### src/rtl/if_fetch_buffer_pkg.sv
// Shared types and constants for the IF fetch buffer.
// IFB_PREDECODE_EN adds a per-entry branch predecode bit.
package if_fetch_buffer_pkg;

  localparam int unsigned IFB_AW = 32;
  localparam logic [5:0] OPC_BEQ = 6'b000100;
  localparam logic [IFB_AW-1:0] NOP_WORD = 32'h0000_0000;

  typedef struct packed {
    logic [IFB_AW-1:0] pc;
    logic [IFB_AW-1:0] instr;
`ifdef IFB_PREDECODE_EN
    logic              br;
`endif
  } ifb_entry_t;

  function automatic logic is_beq(input logic [IFB_AW-1:0] instr);
    return instr[31:26] == OPC_BEQ;
  endfunction

endpackage

### src/rtl/ifb_storage.sv
// DEPTH-entry register array: one synchronous write port, one async read port.
module ifb_storage
  import if_fetch_buffer_pkg::*;
#(
  parameter int unsigned DEPTH = 2,
  parameter int unsigned PW    = $clog2(DEPTH)
) (
  input  logic          clk_i,
  input  logic          rst_i,
  input  logic          we_i,
  input  logic [PW-1:0] waddr_i,
  input  ifb_entry_t    wdata_i,
  input  logic [PW-1:0] raddr_i,
  output ifb_entry_t    rdata_o
);

  ifb_entry_t mem_q [DEPTH];

  always_ff @(posedge clk_i) begin
    if (rst_i) begin
      for (int i = 0; i < int'(DEPTH); i++) mem_q[i] <= '0;
    end else if (we_i) begin
      mem_q[waddr_i] <= wdata_i;
    end
  end

  assign rdata_o = mem_q[raddr_i];

endmodule

### src/rtl/if_fetch_buffer.sv
// In-order {pc, instr} FIFO between fetch and decode; holds the PC while full.
// IFB_PREDECODE_EN enables the is_branch_o predecode output.
module if_fetch_buffer
  import if_fetch_buffer_pkg::*;
#(
  parameter int unsigned DEPTH = 2,
  parameter int unsigned AW    = IFB_AW
) (
  input  logic                     clk_i,
  input  logic                     rst_i,
  input  logic                     fetch_valid_i,
  input  logic [AW-1:0]            pc_i,
  input  logic [AW-1:0]            instr_i,
  input  logic                     stall_i,
  input  logic                     flush_i,
  output logic                     valid_o,
  output logic [AW-1:0]            pc_o,
  output logic [AW-1:0]            instr_o,
  output logic                     hold_pc_o,
  output logic [$clog2(DEPTH):0]   count_o,
  output logic                     is_branch_o
);

  localparam int unsigned PW = $clog2(DEPTH);
  localparam int unsigned CW = PW + 1;

  if (DEPTH < 2 || (DEPTH & (DEPTH - 1)) != 0) begin : g_bad_depth
    $error("if_fetch_buffer: DEPTH must be a power of two >= 2");
  end
  if (AW != IFB_AW) begin : g_bad_aw
    $error("if_fetch_buffer: AW must equal IFB_AW");
  end

  logic [PW-1:0] wptr_q, rptr_q;
  logic [CW-1:0] count_q;
  logic          push_c, pop_c;
  ifb_entry_t    wr_entry, rd_entry;

  // Full blocks push even with a same-cycle pop, keeping stall_i off the PC path.
  assign hold_pc_o = (count_q == CW'(DEPTH));
  assign valid_o   = (count_q != '0);
  assign count_o   = count_q;
  assign push_c    = fetch_valid_i & ~hold_pc_o & ~flush_i;
  assign pop_c     = valid_o & ~stall_i & ~flush_i;

  always_comb begin
    wr_entry       = '0;
    wr_entry.pc    = IFB_AW'(pc_i);
    wr_entry.instr = IFB_AW'(instr_i);
`ifdef IFB_PREDECODE_EN
    wr_entry.br    = is_beq(IFB_AW'(instr_i));
`endif
  end

  ifb_storage #(
    .DEPTH (DEPTH),
    .PW    (PW)
  ) u_storage (
    .clk_i   (clk_i),
    .rst_i   (rst_i),
    .we_i    (push_c),
    .waddr_i (wptr_q),
    .wdata_i (wr_entry),
    .raddr_i (rptr_q),
    .rdata_o (rd_entry)
  );

  always_ff @(posedge clk_i) begin
    if (rst_i || flush_i) begin
      wptr_q  <= '0;
      rptr_q  <= '0;
      count_q <= '0;
    end else begin
      if (push_c) wptr_q <= wptr_q + PW'(1);
      if (pop_c)  rptr_q <= rptr_q + PW'(1);
      count_q <= count_q + CW'(push_c) - CW'(pop_c);
    end
  end

  // Empty buffer presents a NOP at pc 0.
  assign pc_o    = valid_o ? AW'(rd_entry.pc)    : '0;
  assign instr_o = valid_o ? AW'(rd_entry.instr) : AW'(NOP_WORD);

`ifdef IFB_PREDECODE_EN
  assign is_branch_o = valid_o & rd_entry.br;
`else
  assign is_branch_o = 1'b0;
`endif

endmodule

### config.mk
export PLATFORM = asap7
export DESIGN_NAME = if_fetch_buffer
export DESIGN_NICKNAME = d
export VERILOG_FILES = /design/src/rtl/if_fetch_buffer_pkg.sv /design/src/rtl/ifb_storage.sv /design/src/rtl/if_fetch_buffer.sv
export SDC_FILE = /design/constraint.sdc
export NUM_CORES = 1
export LEC_CHECK = 0
export BUFFER_PORTS_ARGS = -buffer_cell BUFx2_ASAP7_75t_R
export CAP_MARGIN = 20
export CORE_MARGIN = 0.75
export CORE_UTILIZATION = 30
export CORNER = WC
export DETAILED_ROUTE_END_ITERATION = 6
export PLACE_DENSITY_LB_ADDON = 0.15
export SLEW_MARGIN = 20
export SYNTH_ARGS = -nofsm -noshare
export SYNTH_HDL_FRONTEND = slang
export SYNTH_SLANG_ARGS = --single-unit
### constraint.sdc
# times in ps, capacitances in fF
create_clock -name clk_i -period 410 [get_ports clk_i]
set_clock_uncertainty 15 [all_clocks]
set_input_delay 82 -clock clk_i [delete_from_list [all_inputs] [get_ports clk_i]]
set_output_delay 82 -clock clk_i [all_outputs]
set_load 2 [all_outputs]
Yosys cells after proc, flatten, opt, wreduce, memory -nomap -nowiden --
Memory sizes are Yosys's and may differ from the RTL's. A register that Yosys moved wholly into a read port is not among the register bits. Cells that the tools add are included.
Operators by class: mux-type cells 12, bitwise logic cells 7, eq/ne operators 1, reduce and logical (&&, ||, !) cells 3, $add $sub $neg 4
Operators with widths (count):
- 2-to-1 mux 32 bit | 2
- 2-to-1 mux 64 bit | 1
- OR reduction 64 bit | 1
- 2-to-1 mux 1 bit | 9
- AND 1 bit | 4
- inverter 1 bit | 3
- adder 1 bit (second input constant) | 2
- adder 2 x 1 -> 2 bit | 1
- == test 2 bit (second input constant) | 1
- nonzero test 2 bit | 1
- subtractor 2 x 1 -> 2 bit | 1
- logical OR 1 bit | 1
Storage, ports and cells: word-level logic and storage cells 31, RAM bits 128, input bits 69, register bits 4, memories kept 1, output and inout port bits 69
Memory list:
- u_storage.mem_q | depth 2, width 64, rd ports 1, clocked after memory_dff 1, wr ports 2, RTL line ifb_storage.sv:17 | ifb_entry_t mem_q [DEPTH];

Logic depth before layout (Yosys ltp) --
depth in word-level cells 9, depth in mapped cells 7, gate-level depth less buffers 4

By module --
From an unflattened synthesis, not the netlist that was laid out.
Second synthesis, totals: cell total of the unflattened synthesis 872, area, all modules 113.024 µm²
Modules (own cells, without submodules):
- ifb_storage | cells an instance 770, area each 103.037 µm², sequential area each 37.325 µm², times used 1
- if_fetch_buffer | cells an instance 102, area each 9.987 µm², sequential area each 1.166 µm², times used 1

Worst setup path before layout --
Ideal clock, no wire load.
path kind register -> output, start reg count_q[0] (netlist: count_o[0]), end out instr_o[25], data required time 313.0 ps, buffers on the path 3, path slack -1.1 ps, stages on the path, launching flop included 6, data arrival time 314.1 ps, cell sequence DFFHQNx1 > NAND2x1 > BUFx2 > BUFx2 > OA211x2 > BUFx2
Between the ends: cells in the longest elaborated chain, start to end 2
Ends and longest elaborated chain:
- start, declared | RTL line if_fetch_buffer.sv:35 | logic [CW-1:0] count_q;
- start signal, assigned | RTL line if_fetch_buffer.sv:76 | count_q <= count_q + CW'(push_c) - CW'(pop_c);
- nonzero test 2 bit | RTL line if_fetch_buffer.sv:41 | assign valid_o = (count_q != '0);
- named net valid_o | RTL line if_fetch_buffer.sv:16 | output logic valid_o,
- 2-to-1 mux 32 bit | RTL line if_fetch_buffer.sv:82 | assign instr_o = valid_o ? AW'(rd_entry.instr) : AW'(NOP_WORD);
- end, declared | RTL line if_fetch_buffer.sv:18 | output logic [AW-1:0] instr_o,
The timed path passes the listed nets, and every way through them passes these cells.

==> flow_metrics.py <==
metrics = {
    "drt": {
        "wl_per_cell_um": 1.988,
        "via_count": 6993,
        "viasPerCell": 6.351,
        "antenna_left": 0,
        "drt_iter0_drc": 98,
        "first_pass_iters": 4,
        "wl_um": 2189,
        "route.detailed.drc": 0,
    },
    "worst_setup_path": {
        "cp.required_ps": 313,
        "critPathLaunchType": "flop",
        "critPathMaxFanout": 19,
        "end_kind": "primary output",
        "cp_slowest_stage_delay_ps": 119,
        "worstPathCellList": "BUFx6f > BUFx12f > NAND2x1 > OA211x2 > BUFx2",
        "crit_type": "flop to primary output",
        "crit_slowest_cell": "DFFHQNx3",
        "cp.arrival_ps": 421,
        "r2r_start": "count_o[0]",
    },
    "synthesis": {
        "synth_compound_area_share_pct": 34.24,
        "seq_area_frac_synth_pct": 41.33,
        "synth_comb_area_leader": "compound AO/OA/AOI/OAI gates",
        "ys_seq_elements": 133,
        "yosys_warnings": 1,
        "synth_area_um2": 93.84,
        "syn_inst": 732,
        "synth_fa_ha_area_share_pct": 0,
        "synth_nets": 801,
        "yosysUniqueCellTypes": 22,
        "synthSimpleGateAreaFrac_pct": 6.992,
        "syn_area_per_cell_um2": 0.1282,
        "synth_xor_xnor_area_share_pct": 0.1709,
    },
    "clock_network": {
        "tritoncts": "built",
        "htree_levels": 4,
        "clk_latency_ps": 124,
        "root_buffer": "BUFx4",
        "cts_sinks": 133,
        "clk_pin_slew_ps": 26,
        "numCtsBuffers": 17,
        "clock_path_buffers": 2,
    },
    "global_routing": {
        "grt_max_degree": 49,
        "grt_usage_pct": 7.031,
        "first_global_vias": 6740,
        "grt_pass1_wl_um": 3272,
        "grt_overflow": 0,
    },
    "outcome": {
        "status": "finished with violations",
        "violations": "setup timing",
    },
    "floorplan": {
        "row_count": 65,
        "initial_utilization_pct": 30.28,
        "die_x_um": 19.19,
        "ios": 138,
        "dieArea_um2": 368.1,
        "core_um2": 309.9,
        "die_y_um": 19.19,
    },
    "sta": {
        "rsz0062_at_grt": "true",
        "timing.final.crit_share_pct": 126.4,
        "setup_viol": 107,
        "final-hold-violation-count": 0,
        "whs_ps": 5.739,
        "max_slew.worst_pin.slew_ps": 201.9,
        "slew_violations": 0,
        "layout_setup_ws_ps": -108.1,
        "fmax_mhz": 1930,
        "max_slew_margin_pct": 36.89,
        "period_needed_ps": 518.1,
    },
    "worst_hold_path": {
        "hold_path_class": "input pin to flop",
        "min_from": "instr_i[12]",
    },
    "finish": {
        "fillers": 1485,
        "drive_gt1_share_pct": 58.39,
        "layout_commonest_cell": "BUFx2",
        "final_cell_count_no_fill": 1101,
        "layout_common_cells": "BUFx2, DFFHQNx1, INVx1",
        "antenna_cells": 0,
        "nets": 1027,
        "synthToLayoutAreaGrowth_pct": 32.18,
    },
    "placed_design": {
        "io_buffer_count": 136,
        "gp_congestion": 0.5209,
        "dp_hpwl_um": 1307,
        "dp_cells": 905,
        "pre_cts_ws_ps": 9.999,
    },
    "power_and_ir_drop": {
        "p_per_area_nw_per_um2": 6462,
        "p_leak_nw": 2028,
        "peakVddDrop_v": 0.003130,
        "power_uw": 801.5,
    },
    "run": {
        "max_cap_viol_count": 0,
    },
}
## state kept, by name, summed over array words and instances, names as in the netlist, named ones only
| signal | count |
|---|---|
| u_storage.mem_q | 128 |
| count_o | 2 |
| rptr_q | 1 |
| wptr_q | 1 |
## path summary, 6_finish.rpt
| kind | depth (start not counted) | end | slack, ps |
|---|---|---|---|
| max reg2reg | 7 | u_storage.mem_q[1][54] | -20 |
| min | 3 | u_storage.mem_q[1][12] | 6 |
| min reg2reg | 2 | u_storage.mem_q[1][53] | 84 |
| max | 5 | pc_o[10] | -108 |
## synth_stat cells, drive strengths merged
master | n | share of area, %
DFFHQN | 133 | 41
INV | 133 | 6.2
BUF | 121 | 11
OA21 | 70 | 7.6
NAND2 | 66 | 6.2
OA211 | 66 | 8.2
AO22 | 64 | 9.9
OAI21 | 64 | 8.0
AND3 | 4 | 0.37
AND2 | 3 | 0.28
AOI21 | 2 | 0.25
AO211 | 1 | 0.25
AO21 | 1 | 0.093
NOR2 | 1 | 0.093
OR3 | 1 | 0.093
TIELO | 1 | 0.047
XNOR2 | 1 | 0.17
## area by class of cell
cell class                 count  area (um^2)  share of cell area (%)
multi-input combinational    344        39.09                   31.52
timing repair buffer         328        29.67                   23.92
clock buffer                  24        5.745                   4.631
tap                          130        3.791                   3.056
tie                            1      0.04374                 0.03527
clock inverter                 8       0.9914                  0.7993
inverter                     133        5.890                   4.749
sequential                   133        38.81                   31.29
## logic make-up (layout without fill, tap and decap cells)
logic type	count (synthesis)	count (layout)
compound gates	268	268
xor+xnor	1	1
buf+inv	254	493
flops	133	133
other cells	1	1
simple gates	75	75
## power breakdown
group / internal (mW) / switching [mW]
combinational: 0.0533 / 0.0399
clock: 0.244 / 0.134
sequential: 0.319 / 0.00806
## per-stage QoR
step / util (%) / TNS, ps / area [um^2]
finish: 40.02 / -7062 / 124.0
floorplan: - / 0 / 93.84
CTS: 38.41 / -6833 / 119.0
global route: 40.02 / -8697 / 124.0
global placement: 32.36 / 0 / 100.3
detailed placement: 32.36 / 0 / 100.3
## worst max-delay path: cells and delay by family, from the launching register on
family	cells	cell delay, ps
flops	1	119
buf+inv	3	116
compound gates	1	41
simple gates	1	17
## per-layer routing
layer | GRT usage [%] | up-vias | wire [um]
M4 | 2.680 | 84 | 154
M5 | 1.904 | 0 | 66
M6 | 0 | 0 | 0
M2 | 15.96 | 3798 | 949
M7 | 0 | - | 0
M3 | 13.79 | 304 | 1018
M1 | - | 2807 | -
## timing repair
item,in CTS,in global routing
endpoints found under the setup margin,67,68
endpoints found under the hold margin,128,36
hold buffers,114,34
pin swaps,1,1
cloned,3,4
setup buffers,4,6
resized for setup,82,46
No activity file was read; power rests on OpenSTA's default activity.
